[config.mk]
export PLATFORM = ihp-sg13g2
export DESIGN_NAME = mem_lsu
export DESIGN_NICKNAME = d
export VERILOG_FILES = /design/src/rtl/mem_lsu_pkg.sv /design/src/rtl/mem_load_align.sv /design/src/rtl/mem_lsu.sv
export SDC_FILE = /design/constraint.sdc
export NUM_CORES = 1
export LEC_CHECK = 0
export BUFFER_PORTS_ARGS = -buffer_cell sg13g2_buf_2
export CORE_ASPECT_RATIO = 1.4
export CORE_MARGIN = 22
export CORE_UTILIZATION = 44
export CTS_BUF_LIST = sg13g2_buf_8
export DETAILED_ROUTE_END_ITERATION = 12
export GPL_TIMING_DRIVEN = 0
export PLACE_DENSITY_LB_ADDON = 0.05
export SYNTH_ARGS = -nofsm -noshare
export SYNTH_HDL_FRONTEND = slang
export SYNTH_SLANG_ARGS = --single-unit
export TNS_END_PERCENT = 1
[constraint.sdc]
create_clock -name clk -period 1.35 [get_ports clk]
set_input_delay 0.27 -clock clk [delete_from_list [all_inputs] [get_ports clk]]
set_output_delay 0.27 -clock clk [all_outputs]
set_load 0.005 [all_outputs]
[src/rtl/mem_lsu_pkg.sv]
// mem_lsu_pkg: shared encodings for the MEM-stage load/store unit.
// Width codes, load/store direction constants and FSM state type.
package mem_lsu_pkg;

  localparam logic [1:0] MEM_W_BYTE = 2'b00;
  localparam logic [1:0] MEM_W_HALF = 2'b01;
  localparam logic [1:0] MEM_W_WORD = 2'b10;

  localparam logic RW_LOAD  = 1'b0;
  localparam logic RW_STORE = 1'b1;

  typedef enum logic [1:0] {
    ST_IDLE = 2'd0,
    ST_REQ  = 2'd1,
    ST_WAIT = 2'd2,
    ST_DONE = 2'd3
  } lsu_state_e;

endpackage

[src/rtl/mem_load_align.sv]
// mem_load_align: picks the addressed byte/half out of a 32-bit read word
// and sign- or zero-extends it. Word (and reserved width 11) passes through.
module mem_load_align
  import mem_lsu_pkg::*;
(
  input  logic [31:0] i_rdata,
  input  logic [1:0]  i_addr_lo,
  input  logic [1:0]  i_width,
  input  logic        i_rdtype,
  output logic [31:0] o_data
);

  logic [7:0]  w_byte;
  logic [15:0] w_half;

  // Lane selection: byte by addr[1:0], half by addr[1]
  always_comb begin
    w_byte = i_rdata[7:0];
    case (i_addr_lo)
      2'd0:    w_byte = i_rdata[7:0];
      2'd1:    w_byte = i_rdata[15:8];
      2'd2:    w_byte = i_rdata[23:16];
      default: w_byte = i_rdata[31:24];
    endcase
    w_half = i_addr_lo[1] ? i_rdata[31:16] : i_rdata[15:0];
  end

  // Extension: rdtype=1 zero-extends, rdtype=0 sign-extends
  always_comb begin
    o_data = i_rdata;
    case (i_width)
      MEM_W_BYTE: o_data = i_rdtype ? {24'd0, w_byte} : {{24{w_byte[7]}}, w_byte};
      MEM_W_HALF: o_data = i_rdtype ? {16'd0, w_half} : {{16{w_half[15]}}, w_half};
      default:    o_data = i_rdata;
    endcase
  end

endmodule

[src/rtl/mem_lsu.sv]
// mem_lsu: MEM-stage load/store responder between the EX/MEM register,
// the Dcache valid/ready request channel and the MEM/WB register.
// Optional macro MEM_LSU_MISALIGN_TRAP_EN: misaligned half/word accesses
// skip the Dcache, raise mem_misalign_o in DONE and suppress writeback.
module mem_lsu
  import mem_lsu_pkg::*;
#(
  parameter int AW = 32,
  parameter int DW = 32
) (
  input  logic          clk,
  input  logic          rst_n,
  input  logic [DW-1:0] ex_mem_reg_op_c_i,
  input  logic [4:0]    ex_mem_reg_reg_waddr_i,
  input  logic          ex_mem_reg_reg_we_i,
  input  logic          ex_mem_reg_mtype_i,
  input  logic          ex_mem_reg_mem_rw_i,
  input  logic [1:0]    ex_mem_reg_mem_width_i,
  input  logic [DW-1:0] ex_mem_reg_mem_wr_data_i,
  input  logic          ex_mem_reg_mem_rdtype_i,
  input  logic [AW-1:0] ex_mem_reg_mem_addr_i,
  output logic          dc_req_valid_o,
  input  logic          dc_req_ready_i,
  output logic [AW-1:0] dc_req_addr_o,
  output logic          dc_req_we_o,
  output logic [3:0]    dc_req_wstrb_o,
  output logic [DW-1:0] dc_req_wdata_o,
  input  logic          dc_resp_valid_i,
  input  logic [DW-1:0] dc_resp_rdata_i,
  output logic          mem_stall_o,
  output logic [DW-1:0] mem_reg_wdata_o,
  output logic [4:0]    mem_reg_waddr_o,
  output logic          mem_reg_we_o
`ifdef MEM_LSU_MISALIGN_TRAP_EN
  ,
  output logic          mem_misalign_o
`endif
);

  lsu_state_e    r_state;
  lsu_state_e    w_next_state;
  logic          w_req_valid;
  logic          w_is_load;
  logic          w_stall;
  logic [3:0]    w_wstrb;
  logic [DW-1:0] w_wdata;
  logic [DW-1:0] w_load_aligned;
  logic [DW-1:0] r_load_q;

`ifdef MEM_LSU_MISALIGN_TRAP_EN
  logic w_misaligned;
  logic w_misalign_launch;
  logic r_misalign;

  assign w_misaligned =
    ((ex_mem_reg_mem_width_i == MEM_W_HALF) && ex_mem_reg_mem_addr_i[0]) ||
    ((ex_mem_reg_mem_width_i[1] == 1'b1) && (ex_mem_reg_mem_addr_i[1:0] != 2'b00));
`endif

  assign w_is_load = ex_mem_reg_mtype_i && (ex_mem_reg_mem_rw_i == RW_LOAD);

  mem_load_align u_load_align (
    .i_rdata   (dc_resp_rdata_i),
    .i_addr_lo (ex_mem_reg_mem_addr_i[1:0]),
    .i_width   (ex_mem_reg_mem_width_i),
    .i_rdtype  (ex_mem_reg_mem_rdtype_i),
    .o_data    (w_load_aligned)
  );

  // State register; reset drops any outstanding access
  always_ff @(posedge clk or negedge rst_n) begin
    if (!rst_n) r_state <= ST_IDLE;
    else        r_state <= w_next_state;
  end

  // Next-state and request-valid decode
  always_comb begin
    w_next_state = r_state;
    w_req_valid  = 1'b0;
`ifdef MEM_LSU_MISALIGN_TRAP_EN
    w_misalign_launch = 1'b0;
`endif
    case (r_state)
      ST_IDLE: begin
        if (ex_mem_reg_mtype_i) begin
`ifdef MEM_LSU_MISALIGN_TRAP_EN
          if (w_misaligned) begin
            w_misalign_launch = 1'b1;
            w_next_state      = ST_DONE;
          end else begin
            w_req_valid  = 1'b1;
            w_next_state = dc_req_ready_i ? ST_WAIT : ST_REQ;
          end
`else
          w_req_valid  = 1'b1;
          w_next_state = dc_req_ready_i ? ST_WAIT : ST_REQ;
`endif
        end
      end
      ST_REQ: begin
        w_req_valid = 1'b1;
        if (dc_req_ready_i) w_next_state = ST_WAIT;
      end
      ST_WAIT: begin
        if (dc_resp_valid_i) w_next_state = ST_DONE;
      end
      default: begin
        w_next_state = ST_IDLE;
      end
    endcase
  end

  // Load data capture on the response, only while waiting for it
  always_ff @(posedge clk or negedge rst_n) begin
    if (!rst_n) begin
      r_load_q <= '0;
    end else if ((r_state == ST_WAIT) && dc_resp_valid_i &&
                 (ex_mem_reg_mem_rw_i == RW_LOAD)) begin
      r_load_q <= w_load_aligned;
    end
  end

`ifdef MEM_LSU_MISALIGN_TRAP_EN
  // Misalign flag lives exactly in the DONE cycle following the skipped access
  always_ff @(posedge clk or negedge rst_n) begin
    if (!rst_n) r_misalign <= 1'b0;
    else        r_misalign <= w_misalign_launch;
  end

  assign mem_misalign_o = r_misalign;
`endif

  // Store lane replication and byte strobes; loads carry no strobes or data
  always_comb begin
    w_wstrb = 4'b0000;
    w_wdata = '0;
    if (ex_mem_reg_mem_rw_i == RW_STORE) begin
      case (ex_mem_reg_mem_width_i)
        MEM_W_BYTE: begin
          w_wdata = {4{ex_mem_reg_mem_wr_data_i[7:0]}};
          w_wstrb = 4'b0001 << ex_mem_reg_mem_addr_i[1:0];
        end
        MEM_W_HALF: begin
          w_wdata = {2{ex_mem_reg_mem_wr_data_i[15:0]}};
          w_wstrb = 4'b0011 << {ex_mem_reg_mem_addr_i[1], 1'b0};
        end
        default: begin
          w_wdata = ex_mem_reg_mem_wr_data_i;
          w_wstrb = 4'b1111;
        end
      endcase
    end
  end

  assign w_stall = ((r_state == ST_IDLE) && ex_mem_reg_mtype_i) ||
                   (r_state == ST_REQ) || (r_state == ST_WAIT);

  assign dc_req_valid_o = w_req_valid;
  assign dc_req_addr_o  = w_req_valid ? {ex_mem_reg_mem_addr_i[AW-1:2], 2'b00} : '0;
  assign dc_req_we_o    = w_req_valid && (ex_mem_reg_mem_rw_i == RW_STORE);
  assign dc_req_wstrb_o = w_req_valid ? w_wstrb : 4'b0000;
  assign dc_req_wdata_o = w_req_valid ? w_wdata : '0;

  assign mem_stall_o     = w_stall;
  assign mem_reg_wdata_o = w_is_load ? r_load_q : ex_mem_reg_op_c_i;
  assign mem_reg_waddr_o = ex_mem_reg_reg_waddr_i;
`ifdef MEM_LSU_MISALIGN_TRAP_EN
  assign mem_reg_we_o    = ex_mem_reg_reg_we_i && !w_stall && !r_misalign;
`else
  assign mem_reg_we_o    = ex_mem_reg_reg_we_i && !w_stall;
`endif

endmodule

; Yosys cells after proc, flatten, opt, wreduce, memory -nomap -nowiden
; Cells that the tools add are included.
[op_classes]
add_sub_neg = 0
multipliers = 0
n_div = 0
order_cmp = 0
eq_ne = 8
shifts = 2
mux = 20
bitwise = 1
reduce_logical = 13
[op_table]
columns = op, n
row1 = $mux W32, 6
row2 = $pmux W32 S2, 2
row3 = $pmux W8 S3, 1
row4 = $mux W16, 1
row5 = $mux W2, 4
row6 = $mux W4, 2
row7 = $pmux W4 S2, 1
row8 = $eq A2 B1 Y1 const B, 3
row9 = $logic_and A1 B1 Y1, 6
row10 = $logic_not A2 Y1, 3
row11 = $ne A2 B2 Y1 const B, 3
row12 = $pmux W2 S3, 1
row13 = $eq A2 B2 Y1 const B, 2
row14 = $shl A1 B2 Y4 const A, 1
row15 = $shl A2 B2 Y4 const A, 1
row16 = $reduce_and A3 Y1, 1
row17 = $logic_or A1 B1 Y1, 2
row18 = $pmux W1 S2, 1
row19 = $logic_not A1 Y1, 1
row20 = $mux W1, 1
row21 = $not A1 Y1, 1
[totals]
regBits = 34
latch_bits = 0
mem_bits_rw = 0
romBits = 0
in_bits = 143
mem_count = 0

; Longest topological paths before layout
[logic_depth]
word_depth = 6
ltp_mapped = 7

; Cells and area by module
; From an unflattened synthesis, not the netlist that was laid out.
[hier_totals]
hier_cells = 382
area_unflattened_um2 = 5618.6
[modules_own_cells]
columns = mod, instances, cells_per_inst, area_per_inst_um2, seq_area_each_um2
row1 = mem_lsu, 1, 274, 4448.9, 1665.6
row2 = mem_load_align, 1, 108, 1169.7, 0.0

; Least setup slack after synthesis
; OpenSTA, ideal clock, no wires.
[synth_timing]
path_type = input port to flip-flop
start = input port ex_mem_reg_mem_addr_i[1]
end = register r_load_q[16]
setup_ps = 128
arrival_ps = 1073
setup_slack_ps = 149
stages = 6
path_buffers = 2
cell_sequence = buf_4 > mux2_1 > and4_1 > nor4_2 > buf_8 > a22oi_1
[synth_between]
elab_chain_cells = 4
elab_cells_between_ends = 8
classes_between = eq/ne: 2 / mux: 5 / reduce/logical: 1
[synth_rtl]
columns = element, line
row1 = from (decl), mem_lsu.sv:21  ; input logic [AW-1:0] ex_mem_reg_mem_addr_i,
row2 = "$eq A2 B2 Y1, or another cell as far along", mem_load_align.sv:19  ; case (i_addr_lo)
row3 = $pmux W8 S3, mem_load_align.sv:19
row4 = $mux W32, mem_load_align.sv:32  ; MEM_W_BYTE: o_data = i_rdtype ? {24'd0, w_byte} : {{24{w_byte[7]}}, w_byte};
row5 = $pmux W32 S2 *, mem_load_align.sv:31  ; case (i_width)
row6 = to (signal assigned), mem_lsu.sv:119  ; r_load_q <= w_load_aligned;
row7 = to (decl), mem_lsu.sv:48  ; logic [DW-1:0] r_load_q;
; Mark *: on every way between the ends. The rest lies on a longest branch, timed or not.
; A chain may end at the register's enable or synchronous reset.

; Worst setup path after layout
[layout_timing]
start = input port ex_mem_reg_mem_width_i[1]
end = register r_load_q[31]
[layout_between]
elab_chain_cells = 2
elab_cells_between_ends = 3
classes_between = eq/ne: 1 / mux: 1 / reduce/logical: 1
[layout_rtl]
columns = element, line
row1 = from (decl), mem_lsu.sv:18  ; input logic [1:0] ex_mem_reg_mem_width_i,
row2 = $eq A2 B1 Y1 or $logic_not A2 Y1 (tied branches), mem_load_align.sv:31
row3 = $pmux W32 S2 *, mem_load_align.sv:31
; Marked as above.

==> flow_summary_export.csv <==
group,metric,value,unit
status,outcome,"completed",
final_layout,final_util,0.699,
cts,postCtsHoldBufs,0,
flow_run,cap_violations,0,
timing,worst_clock_skew,2.72,ps
synth,ys_types,27,
place,dp_worst_setup_slack,-551,ps
timing,fin_ws,40.6,ps
synth,synthCells,406,
cts,cts_max_path_buffers,2,
power,combPwrFrac,0.382,
final_layout,nNetsFinal,842,
critical_path,cp-end-kind,"register",
timing,hold_viol_final,0,
global_routing,overflow,0,
cts,cts_tree,"done",
synth,synth_area_per_cell,13.2,um2
power,p_leak,286,nW
timing,rsz0062_at_grt,"yes",
global_routing,antenna_found_initial,0,
route,dr.pass1.iters,4,
route,num_vias,3767,
floorplanning,rows,34,
place,place.port_buffers,241,
final_layout,num-fill-cells,644,
synth,ys_warn_count,1,
place,hpwl,17.9,mm
synth,synth_top_area_cell,"dfrbpq_1",
floorplanning,tap_cells,0,
place,gp_congestion,0.639,
synth,synthFlopType,"dfrbpq_1",
floorplanning,pin_count,252,
synth,syn_area,5350,um2
cts,worstSkewPairLatency,170,ps
power,powerDensity,574,nW/um2
synth,synth_most_common_cell,"nand2_1",
power,pwr-share-seq,0.452,
critical_path,crit_fanout,8,
critical_path,start_kind,"input pin",
global_routing,grt_pass1_vias,3883,
cts,path_clk_slew,30,ps
final_layout,syn_to_final_growth,56.3,%
final_layout,layout-drive-gt1-share,0.432,
timing,max-slew-margin-rel,0.878,
floorplanning,dieArea,24000,um2
floorplanning,die_y,175,um
route,via_per_inst,5.36,
global_routing,grtUsageTotal,0.115,
timing,max_freq,764,MHz
power,pwr-share-clk,0.166,
global_routing,grt_pass1_wl,29.5,mm
timing,final.setup.tns,0,ps
place,place_area,7800,um2
route,wl_per_cell,29.2,um
timing,worst_pin_slew,306,ps
synth,ys_top_cells_by_count,"nand2_1 (57), and2_1 (49), mux2_1 (44)",
power,ir_drop,12200,uV
route,totalWireLength,20.6,mm
critical_path,arrival,1350,ps
power,power_switching,1.29,mW
synth,synth-seq-cells,34,
synth,yosysSeqAreaShare,0.311,
critical_path,worstSetupPathType,"in2reg",
floorplanning,floorplan.initialDensity,0.447,
final_layout,n_antenna_cell,0,
final_layout,finalInstanceArea,8370,um2
cts,cts-root-buf,"buf_8",
power,swShare,0.268,
cts,cts_htree_levels,3,
floorplanning,core,12000,um2
timing,finalCritPeriodShare,0.970,
cts,cts_buffers,9,
critical_path,cp.required,1390,ps
timing,setup_viol,0,
min_path,hold_path_class,"in2reg",
timing,drv_fanout,0,
route,route.detailed.drc,0,
floorplanning,die_w,137,um
critical_path,r2r_cells,9,
timing,final_max_slew_viol_count,0,
timing,whs,249,ps
timing,fin_crit,1310,ps
route,drtIter0Drc,192,
cts,clock-sinks,34,
synth,synth_top_area_frac,0.311,
min_path,hold_depth,2,
power,p_int,3.52,mW
route,ant_nets,0,
synth,synthTopCellsByArea,"dfrbpq_1 (31%), mux2_1 (15%), and2_1 (8.3%)",
global_routing,grt_max_degree,9,
## worst max-delay path, cell delays in order
cell and delay (ps):
buf_4 70, buf_2 120, nor2b_1 50, buf_4 80, buf_2 120, and4_1 140, nor4_2 200, buf_8 130
buf_4 110, a22oi_1 70
## state kept, by name (all words and copies together), names as in the netlist
| signal | flops |
|---|---|
| r_state | 2 |
| r_load_q | 32 |
## layout make-up
type / count / area (um2) / area share
buffer: 41 / 425 / 0.0507
clock buffer: 9 / 212 / 0.0254
clock inverter: 6 / 32.7 / 0.00390
inverter: 37 / 205 / 0.0245
multi-input combinational: 292 / 3130 / 0.374
sequential: 34 / 1670 / 0.199
tie: 2 / 14.5 / 0.00173
timing repair buffer: 282 / 2680 / 0.320
## cell usage in the layout (no fill, tap or decap), drive strengths merged
cell and n:
and2 49, a21o 14, and4 2, or2 1, nor3 9, nand3 2, nand3b 2, inv 43
nor2 13, o21ai 13, mux2 44, buf 332, a221oi 7, nand4 1, nor4 2, nand2b 2
a21oi 29, nand2 57, dfrbpq 34, nor2b 13, a22oi 32, tielo 2
## cells by family after synthesis
kind of cell | share of synthesized area
other cells | 0.00136
simple gates | 0.243
flops | 0.311
buf+inv | 0.107
mux | 0.149
compound gates | 0.188
## timing repair
| action | in CTS | in global routing |
|---|---|---|
| setup buffers | 3 | 3 |
| pin swaps | 2 | 6 |
| gates resized for setup | 38 | 33 |
| hold endpoints to repair | 0 | 0 |
| setup endpoints to repair | 100 | 95 |
## metrics by stage
stage / total power [mW] / cells
4_1_cts: 4.74 / 700
3_5_place_dp: 3.86 / 683
2_1_floorplan: 2.99 / 407
6_report: 4.80 / 703
3_3_place_gp: 3.75 / 648
5_1_grt: 5.06 / 703
## worst paths after layout
path                                            from      endpoint  slack [ps]
setup reg to reg                          r_state[1]  r_load_q[31]         100
setup / recovery           ex_mem_reg_mem_width_i[1]  r_load_q[31]          40
hold / removal                        dc_req_ready_i    r_state[0]         250
hold reg to reg                          r_load_q[2]   r_load_q[2]         280
max in group asynchronous                      rst_n  r_load_q[24]         530
min in group asynchronous                      rst_n  r_load_q[15]         500
## per-layer routing
metal | track usage | routed length (um) | vias up | part of all wire
Metal5 | 0 | 0 | - | 0
Metal4 | 0.00547 | 815 | 0 | 0.040
Metal3 | 0.179 | 9280 | 111 | 0.45
Metal2 | 0.288 | 10500 | 1676 | 0.51
Metal1 | - | - | 1980 | -
## power groups by stage
| stage | Clock (mW) | Sequential (mW) | Combinational [mW] |
|---|---|---|---|
| 2_1_floorplan | 0 | 2.12 | 0.869 |
| 3_3_place_gp | 0 | 2.17 | 1.57 |
| 3_5_place_dp | 0 | 2.19 | 1.68 |
| 4_1_cts | 0.801 | 2.18 | 1.76 |
| 5_1_grt | 0.841 | 2.22 | 2.00 |
| 6_report | 0.797 | 2.17 | 1.83 |
(Power assumes the default switching activity.)
